--- src/rtl/tdm_demux_driver.sv ---
`default_nettype none
// ---------------------------------------------------------------------------
// tdm_demux_driver: serialises an accepted 8-bit word to the enabled channels
// of a downstream 1-to-8 demux, one bit per clock, in scan order.
// Revision: 1.0
// ---------------------------------------------------------------------------
module tdm_demux_driver #(
  parameter bit LSB_FIRST = 1'b1
) (
  input  logic       clk,
  input  logic       rst,
  input  logic [7:0] in_data,
  input  logic [7:0] in_mask,
  input  logic       in_valid,
  output logic       in_ready,
  output logic       a,
  output logic [2:0] sel,
  output logic       out_valid,
  output logic       frame_done
);

  logic [7:0] data_r;
  logic [7:0] pend;
  logic       done_r;

  logic [2:0] cur;
  logic       busy;
  logic       last;
  logic       accept;
  logic [7:0] pend_clr;

  // Priority pick of the next channel; the final matching iteration wins.
  generate
    if (LSB_FIRST) begin : g_lsb
      always_comb begin
        cur = 3'd0;
        for (int i = 7; i >= 0; i--) begin
          if (pend[i]) cur = 3'(i);
        end
      end
    end else begin : g_msb
      always_comb begin
        cur = 3'd0;
        for (int i = 0; i < 8; i++) begin
          if (pend[i]) cur = 3'(i);
        end
      end
    end
  endgenerate

  assign busy     = (pend != 8'd0);
  assign last     = busy && ((pend & (pend - 8'd1)) == 8'd0);
  assign in_ready = !busy || last;
  assign accept   = in_valid && in_ready;
  assign pend_clr = pend & ~(8'd1 << cur);

  assign out_valid  = busy;
  assign sel        = busy ? cur : 3'd0;
  assign a          = busy ? data_r[cur] : 1'b0;
  assign frame_done = done_r;

  always_ff @(posedge clk) begin
    if (rst) begin
      data_r <= 8'd0;
      pend   <= 8'd0;
      done_r <= 1'b0;
    end else begin
      // A new word loaded during LAST replaces the final-bit clear.
      if (accept) begin
        data_r <= in_data;
        pend   <= in_mask;
      end else if (busy) begin
        pend   <= pend_clr;
      end
      done_r <= last || (accept && (in_mask == 8'd0));
    end
  end

endmodule
`default_nettype wire

--- config.mk ---
export PLATFORM = asap7
export DESIGN_NAME = tdm_demux_driver
export DESIGN_NICKNAME = d
export VERILOG_FILES = /design/src/rtl/tdm_demux_driver.sv
export SDC_FILE = /design/constraint.sdc
export NUM_CORES = 1
export LEC_CHECK = 0
export BUFFER_PORTS_ARGS = -buffer_cell BUFx2_ASAP7_75t_R
export CAP_MARGIN = 10
export CORE_AREA = 2.5 2.5 9.2 7.7
export CORNER = TC
export CTS_BUF_LIST = BUFx2_ASAP7_75t_R
export DETAILED_ROUTE_END_ITERATION = 12
export DIE_AREA = 0 0 11.7 10.2
export PLACE_DENSITY_LB_ADDON = 0.05
export SETUP_SLACK_MARGIN = 40.0
export SLEW_MARGIN = 10
export SYNTH_ARGS = -nofsm -noshare
export SYNTH_HDL_FRONTEND = slang
export SYNTH_SLANG_ARGS = --single-unit
--- constraint.sdc ---
# times in ps, capacitances in fF
create_clock -name clk -period 360 [get_ports clk]
set_input_delay 18 -clock clk [delete_from_list [all_inputs] [get_ports clk]]
set_output_delay 18 -clock clk [all_outputs]
set_load 0.5 [all_outputs]
==> impl_metrics.tcl, run 1 <==
set metrics [dict create \
    outcome "finished clean" \
    diodes 0 \
    regToRegStartpoint "pend[3]" \
    synth_cells 119 \
    ys_ff_latch 17 \
    fin_crit_sh_pct 88.5 \
    ios 26 \
    period_minus_slack_ps 319 \
    ys_seq_area_share_pct 34.4 \
    required_ps 342 \
    p_per_area_nw_per_um2 8960 \
    cts.path.max_buffers 2 \
    io_buffers 25 \
    place_ws_ps 64.8 \
    dieWidth_um 11.7 \
    clock-root-buffer "BUFx2" \
    start_kind "flop" \
    yosys.area.top_type "DFFHQNx1" \
    htreeDepth 1 \
    rsz0062_at_grt "true" \
    start_util_pct 44.6 \
    setup.worst_path.class "reg -> out" \
    arrival_ps 301 \
    finalMaxSlewViolations 0 \
    grtUsageTotal_pct 3.59 \
    ant_nets 0 \
    p_leak_nw 16.1 \
    skew_ps 3.81 \
    vias_per_cell 6.22 \
    clk_latency_ps 46 \
    comb_power_share_pct 41.8 \
    ff2ff_path_depth 7 \
    end_kind "output pin" \
    layout_common_cells "BUFx2 (41), INVx1 (18), DFFHQNx1 (17)" \
    cts_sinks 17 \
    fin_nets 185 \
    internal_power_uw 113 \
    p_switching_uw 56.4 \
    dp_cells 176 \
    die_area_um2 119 \
    clk_pin_slew_worst_paths_ps 34 \
    worstHoldPathCells 3 \
    synth_cell_types 24 \
    regToRegSetupSlack_ps 56 \
    grt_pass1_wl_um 542 \
    drv_cap 0 \
    final_cells 201 \
    grt_max_degree 17 \
    cts_tree "built" \
    hpwl_um 275 \
    routed_wl_um 365 \
    crit_start "pend[3]" \
    setup_viol 0 \
    tightest_slew_ps 96.8 \
    worst_slack_ps 41.5 \
    max_slew_margin_pct 69.7 \
    overflow 0 \
    drcViolationCount 0 \
    fp.dieH_um 10.2 \
    power_frac_seq_pct 40.6 \
    swShare_pct 33.3 \
    num_vias 1250 \
    fmax_mhz 3140 \
    syn_area_um2 14.4 \
    final_common_cell "BUFx2" \
    wl_per_cell_um 1.82 \
    final.setup.tns_ps 0 \
    vdd_ir_drop_max_v 0.00164 \
    yosysWarnings 1 \
    drt-initial-drc-count 38 \
    numCtsBuffers 3 \
    globalplace.congestion 0.501 \
    synth.avg_cell_area_um2 0.121 \
    hp-class "in -> reg" \
    firstDrtPassIters 4 \
    grt_pass1_vias 1144 \
    cp_max_fo 5 \
    syn-num-nets 138 \
    hold_viol_final 0 \
    synth_area_leaders "DFFHQNx1 (34%), OA211x2 (9.7%), AO21x1 (6.7%)" \
    synthToLayoutAreaGrowth_pct 31.4 \
    core-area_um2 32.3 \
    rows 18 \
    pwr-share-clk_pct 17.6 \
    drive_gt1_share_pct 50.9 \
    r2r_end "data_r[3]" \
    yosys.area.top_type_share_pct 34.4 \
    cts.repair.resized 0 \
    endpoint "a" \
]
==> sequential cells by signal (all words and copies together) (netlist names) <==
| register | flops |
|---|---|
| data_r | 8 |
| pend | 8 |
| frame_done | 1 |
==> routing by layer <==
layer	vias to the layer above	GRT usage [%]	part of all wire (%)	routed length, µm
M7	-	0	0	0
M6	0	0	0	0
M5	0	0.813	3.6	13
M4	13	2.67	15	55
M3	80	5.94	38	139
M2	639	8.19	43	156
M1	518	-	-	-
==> cell type report <==
cell class	count	area (µm²)
clock buffer	3	0.219
clock inverter	1	0.0875
fill	181	13.4
inverter	18	0.787
multi-input combinational	81	8.43
sequential	17	4.96
tap	36	1.05
timing repair buffer	45	3.38
==> kinds of logic after synthesis <==
kind of cell             Yosys count  synth area share [%]
AO/OA/AOI/OAI                     41                  31.9
AND/OR/NAND/NOR                   38                  24.1
buffers and inverters             22                  8.51
flip-flops                        17                  34.4
adder cells (fa/ha/maj)            1                  1.01
==> metrics by stage <==
stage / utilization, % / cell area (µm²) / power (mW) / hold slack, ps
final: 58.6 / 18.9 / 0.169 / 5.69
after global routing: 58.6 / 18.9 / 0.176 / 2.53
after CTS: 57.6 / 18.6 / 0.167 / 3.91
after detailed placement: 52.1 / 16.8 / 0.134 / 36.2
after global placement: 52.1 / 16.8 / 0.134 / 35.7
after floorplan: - / 14.4 / 0.122 / 12.7
==> timing repair <==
item | in CTS | in global routing
cloned | 0 | 1
hold buffers | 13 | 0
endpoints found under the hold margin | 10 | 0
setup endpoints to repair | 1 | 2
pin swaps | 0 | 1
setup buffers | 6 | 1
==> Yosys cell counts <==
cell type   n
AND2x2      9
AO21x1     11
AO21x2      1
AND3x1     10
NOR2x1      3
AO22x1      2
INVx1      18
DFFHQNx1   17
NAND2x1     7
OR2x2       1
OA31x2      1
NAND2x2     1
AOI21x1     1
OA211x2    12
AO32x1      4
MAJx3       1
BUFx6f      2
AOI211x1    2
OR3x1       3
AND4x2      1
OA21x2      7
BUFx2       2
OR4x1       2
AND5x1      1
==> power by group through the flow <==
stage          sequential [mW]  combinational, mW  clock (mW)
6_report                0.0688             0.0708      0.0298
5_1_grt                 0.0692             0.0744      0.0323
4_1_cts                 0.0688             0.0677      0.0307
3_5_place_dp            0.0721             0.0619           0
3_3_place_gp            0.0721             0.0614           0
2_1_floorplan           0.0713             0.0505           0
==> critical path, cell delays in order (launching register included) <==
cell and delay (ps):
DFFHQNx1 69, OA211x2 53, OA211x2 34, AO21x1 23, OR3x1 28, AO22x1 26
BUFx2 19
==> how the worst min path moves through the flow <==
stage,startpoint,endpoint,slack (ps)
after global placement,rst,pend[7],36
final,in_mask[3],pend[3],6
after floorplan,rst,pend[7],13
after detailed placement,rst,pend[7],36
after CTS,in_mask[3],pend[3],4
after global routing,in_mask[3],pend[3],3
Power figures use the tool's default switching activity.
==> inputs of run 2 (changes only) <==
Settings changed: CORE_AREA 2.5 2.5 9.2 7.7 to 2.5 2.5 8.6 7.3, DIE_AREA 0 0 11.7 10.2 to 0 0 11.1 9.8.
==> run 2 against run 1 <==
  * Maximum frequency fell by 1.5%
  * Core utilization increased by 8.2 points
  * Register-to-register slack barely moved
  * Sequential power increased by 0.6%
  * Sequential cell count is the same
  * Clock power is 7% lower
  * Largest cell class unchanged
  * Largest power group is now registers
==> impl_metrics.tcl, run 2 (synthesized netlist as in run 1, its figures left out) <==
set metrics [dict create \
    max_slew_margin_pct 70.8 \
    final.setup.tns_ps 0 \
    num_vias 1230 \
    grt_max_degree 17 \
    drive_gt1_share_pct 50.9 \
    hold_viol_final 0 \
    fin_crit_sh_pct 89.9 \
    cp_max_fo 6 \
    p_switching_uw 53.4 \
    p_leak_nw 15.9 \
    swShare_pct 32.3 \
    diodes 0 \
    clk_latency_ps 45 \
    comb_power_share_pct 41.4 \
    finalMaxSlewViolations 0 \
    period_minus_slack_ps 323 \
    path_depth 6 \
    rows 17 \
    arrival_ps 305 \
    cts_sinks 17 \
    fp.dieH_um 9.80 \
    tightest_slew_ps 93.6 \
    internal_power_uw 112 \
    htreeDepth 1 \
    pwr-share-clk_pct 16.8 \
    crit_family "compound AO/OA/AOI/OAI gates" \
    vias_per_cell 6.24 \
    core-area_um2 27.8 \
    outcome "finished clean" \
    end_kind "output pin" \
    clk_pin_slew_worst_paths_ps 31 \
    fmax_mhz 3090 \
    crit_top_cell "OA211x2" \
    drv_cap 0 \
    firstDrtPassIters 3 \
    worstHoldPathCells 3 \
    synthToLayoutAreaGrowth_pct 28.9 \
    overflow 0 \
    ff2ff_path_depth 8 \
    cp_slowest_cell "DFFHQNx1" \
    place_ws_ps 67.1 \
    clock-root-buffer "BUFx2" \
    fin_nets 183 \
    power_frac_seq_pct 41.8 \
    wl_per_cell_um 1.74 \
    required_ps 342 \
    setup_viol 0 \
    cts.path.max_buffers 2 \
    routed_wl_um 343 \
    crit_chain "OA211x2, OA211x2, AO21x1, OR3x1, AO22x1, BUFx2" \
    layout_common_cells "BUFx2 (40), INVx1 (18), DFFHQNx1 (17)" \
    grt_pass1_wl_um 531 \
    grt_pass1_vias 1090 \
    rsz0062_at_grt "true" \
    skew_ps 3.31 \
    holdWs_ps 1.21 \
    cpPeakStageDelay_ps 72 \
    drcViolationCount 0 \
    ios 26 \
    drt-initial-drc-count 28 \
    numCtsBuffers 3 \
    final_common_cell "BUFx2" \
    dieWidth_um 11.1 \
    worst-path-buf-inv 1 \
    p_total_uw 165 \
    worst_slack_ps 36.5 \
    p_per_area_nw_per_um2 8910 \
    hp-class "in -> reg" \
    hpwl_um 263 \
    final_util_pct 66.8 \
    ant_nets 0 \
    setup.worst_path.class "reg -> out" \
    die_area_um2 109 \
    start_kind "flop" \
    io_buffers 25 \
    grtUsageTotal_pct 3.77 \
    cts_tree "built" \
    vdd_ir_drop_max_v 0.00205 \
    globalplace.congestion 0.481 \
    start_util_pct 51.8 \
]
## run 2: cell types whose count changed in the layout (fill, tap and decap cells not counted), sizes merged
cell,delta
BUF,-1
OA31,-1
## run 2: worst min-delay path, delay by kind of cell
kind | cells | cell delay, ps
and+or+nand+nor | 1 | 14
buffers and inverters | 2 | 33
## run 2: metrics by stage
step                cells  cell area (µm²)
floorplan             119             14.4
global placement      174             16.8
detailed placement    174             16.8
CTS                   186             17.7
global route          197             18.5
finish                197             18.5
## run 2: layout make-up
type | instances | area [µm²]
inverters | 18 | 0.787
clock inverters | 1 | 0.0583
clock buffers | 3 | 0.219
fillers | 158 | 9.21
well taps | 34 | 0.991
flip-flops and latches | 17 | 4.96
repair buffers | 44 | 3.31
multi-input cells | 80 | 8.22
## run 2: power by group through the flow
stage	Clock (mW)	Sequential (mW)	Combinational [mW]
finish	0.0278	0.0692	0.0684
global route	0.0298	0.0695	0.0722
CTS	0.0277	0.0692	0.0645
detailed placement	0	0.0720	0.0616
global placement	0	0.0720	0.0611
floorplan	0	0.0713	0.0505
## run 2: worst paths after layout
path,start,end,slack (ps)
setup / recovery,pend[3],a,37
hold / removal,in_mask[0],pend[0],1
hold reg to reg,data_r[2],data_r[2],76
setup reg to reg,pend[3],pend[7],55
## run 2: repair_timing
item	CTS	global route
resized for setup	1	0
pin swaps	0	1
setup buffers	3	4
hold endpoints to repair	3	7
endpoints found under the setup margin	1	2
hold buffers	5	7
## run 2: metal layers
metal	up-vias	global-route usage, %	wire length (µm)
M7	-	0	0
M6	0	0	0
M5	0	1.27	13
M4	11	2.70	44
M3	67	5.61	133
M2	641	9.10	151
M1	511	-	-
==> inputs of run 3 (changes only) <==
Settings changed: MAX_ROUTING_LAYER set to M5.
==> run 3 against run 2 <==
  * Sequential cell count unchanged
  * Count of clock-buffer cells in the layout unchanged
  * Hold slack gained 4.4 ps
  * Sequential power hardly changed
  * Highest routed layer unchanged
==> impl_metrics.tcl, run 3 (synthesized netlist as in run 1, its figures left out) <==
set metrics [dict create \
    outcome "finished clean" \
    regToRegSetupSlack_ps 58 \
    fin_nets 188 \
    place_ws_ps 68.5 \
    multi_input_area_um2 8.22 \
    place_area_um2 16.8 \
    r2r_end "data_r[6]" \
    hp-class "in -> reg" \
    drcViolationCount 0 \
    firstDrtPassIters 3 \
    overflow 0 \
    grtUsageTotal_pct 5.09 \
    cp_slowest_cell "DFFHQNx1" \
    regArea_um2 4.96 \
    clk_latency_ps 46 \
    ios 26 \
    rsz0062_at_grt "true" \
    dieWidth_um 11.1 \
    fp.dieH_um 9.80 \
    core-area_um2 27.8 \
    routed_wl_um 346 \
    hp-start "in_mask[3]" \
    crit_family "compound AO/OA/AOI/OAI gates" \
    worst-path-buf-inv 1 \
    globalplace.congestion 0.532 \
    nFillCells 149 \
    rows 17 \
    p_total_uw 170 \
    cpPeakStageDelay_ps 70 \
    crit_chain "OA211x2, OA211x2, AO21x1, OR3x1, AO22x1, BUFx2" \
    hold_path_end "pend[3]" \
    drive_gt1_share_pct 52.4 \
    cts.path.max_buffers 2 \
    grt_pass1_vias 1175 \
    clock-root-buffer "BUFx2" \
    tightest_slew_ps 90.7 \
    worst_slack_ps 39.2 \
    crit_top_cell "OA211x2" \
    final.setup.tns_ps 0 \
    die_area_um2 109 \
    period_minus_slack_ps 321 \
    m4_length_um 58 \
    skew_ps 4.12 \
    hpwl_um 263 \
    start_kind "flop" \
    io_buffers 25 \
    finalMaxSlewViolations 0 \
    max_slew_margin_pct 71.7 \
    fmax_mhz 3120 \
    holdWs_ps 5.64 \
    layout_common_cells "BUFx2 (41), INVx1 (18), DFFHQNx1 (17)" \
    diodes 0 \
    cts_tree "built" \
    drt-initial-drc-count 32 \
    setup_viol 0 \
    cts_sinks 17 \
    drv_cap 0 \
    final_cells 202 \
    final_util_pct 68.4 \
    htreeDepth 1 \
    synthToLayoutAreaGrowth_pct 32.0 \
    wl_per_cell_um 1.71 \
    fin_area_um2 19.0 \
    final_common_cell "BUFx2" \
    p_leak_nw 16.7 \
    hold_viol_final 0 \
    routed.top_layer "M5" \
    ant_nets 0 \
    start_util_pct 51.8 \
    arrival_ps 303 \
    setup.worst_path.class "reg -> out" \
    ff2ff_path_depth 7 \
    p_per_area_nw_per_um2 8940 \
    end_kind "output pin" \
    cp_max_fo 5 \
    vdd_ir_drop_max_v 0.00190 \
    dp_cells 174 \
    worstHoldPathCells 3 \
    num_vias 1277 \
    required_ps 342 \
    vias_per_cell 6.32 \
    clk_pin_slew_worst_paths_ps 34 \
    grt_pass1_wl_um 551 \
    route.m3.wl_um 139 \
    grt_max_degree 17 \
    numCtsBuffers 3 \
    fin_crit_sh_pct 89.1 \
    drt-m2-wl_um 137 \
    regToRegStartpoint "pend[3]" \
]
## run 3: cell count changes in the layout (fill, tap and decap cells not counted), sizes merged
cell | before | now
BUF | 47 | 52
## run 3: worst max-delay path by stage
stage / cells after the start / from / end / slack [ps]
final: 6 / pend[3] / a / 39
after detailed placement: 6 / pend[0] / data_r[2] / 69
after global routing: 7 / pend[3] / a / 29
after floorplan: 7 / pend[1] / data_r[7] / 92
after CTS: 6 / pend[3] / a / 38
after global placement: 6 / pend[3] / pend[3] / 69
## run 3: metal layers
metal,up-vias,track usage (%)
M7,-,-
M6,0,-
M5,0,0.823
M4,10,2.73
M3,94,6.69
M2,652,8.91
M1,521,-
## run 3: layout make-up
cell class                 count  area share, %
clock inverter                 1          0.460
tap                           34           5.22
multi-input combinational     80           43.3
sequential                    17           26.1
timing repair buffer          49           19.6
clock buffer                   3           1.15
inverter                      18           4.14
## run 3: what timing repair did
action,4_1_cts,5_1_grt
hold buffers,13,0
setup buffers,7,4
endpoints found under the hold margin,10,0
endpoints found under the setup margin,1,2
pin swaps,0,1
resized for setup,0,1
gates cloned,0,0
## run 3: report_power, final
part,leakage (nW),internal (mW),switching [mW]
sequential,3.83,0.0643,0.00458
clock,0.307,0.00999,0.0196
combinational,12.5,0.0401,0.0312
## run 3: tightest hold or removal path: cells and delay by family
family | cells | cell delay, ps
buffers and inverters | 1 | 16
AND/OR/NAND/NOR | 1 | 18
AO/OA/AOI/OAI | 1 | 19
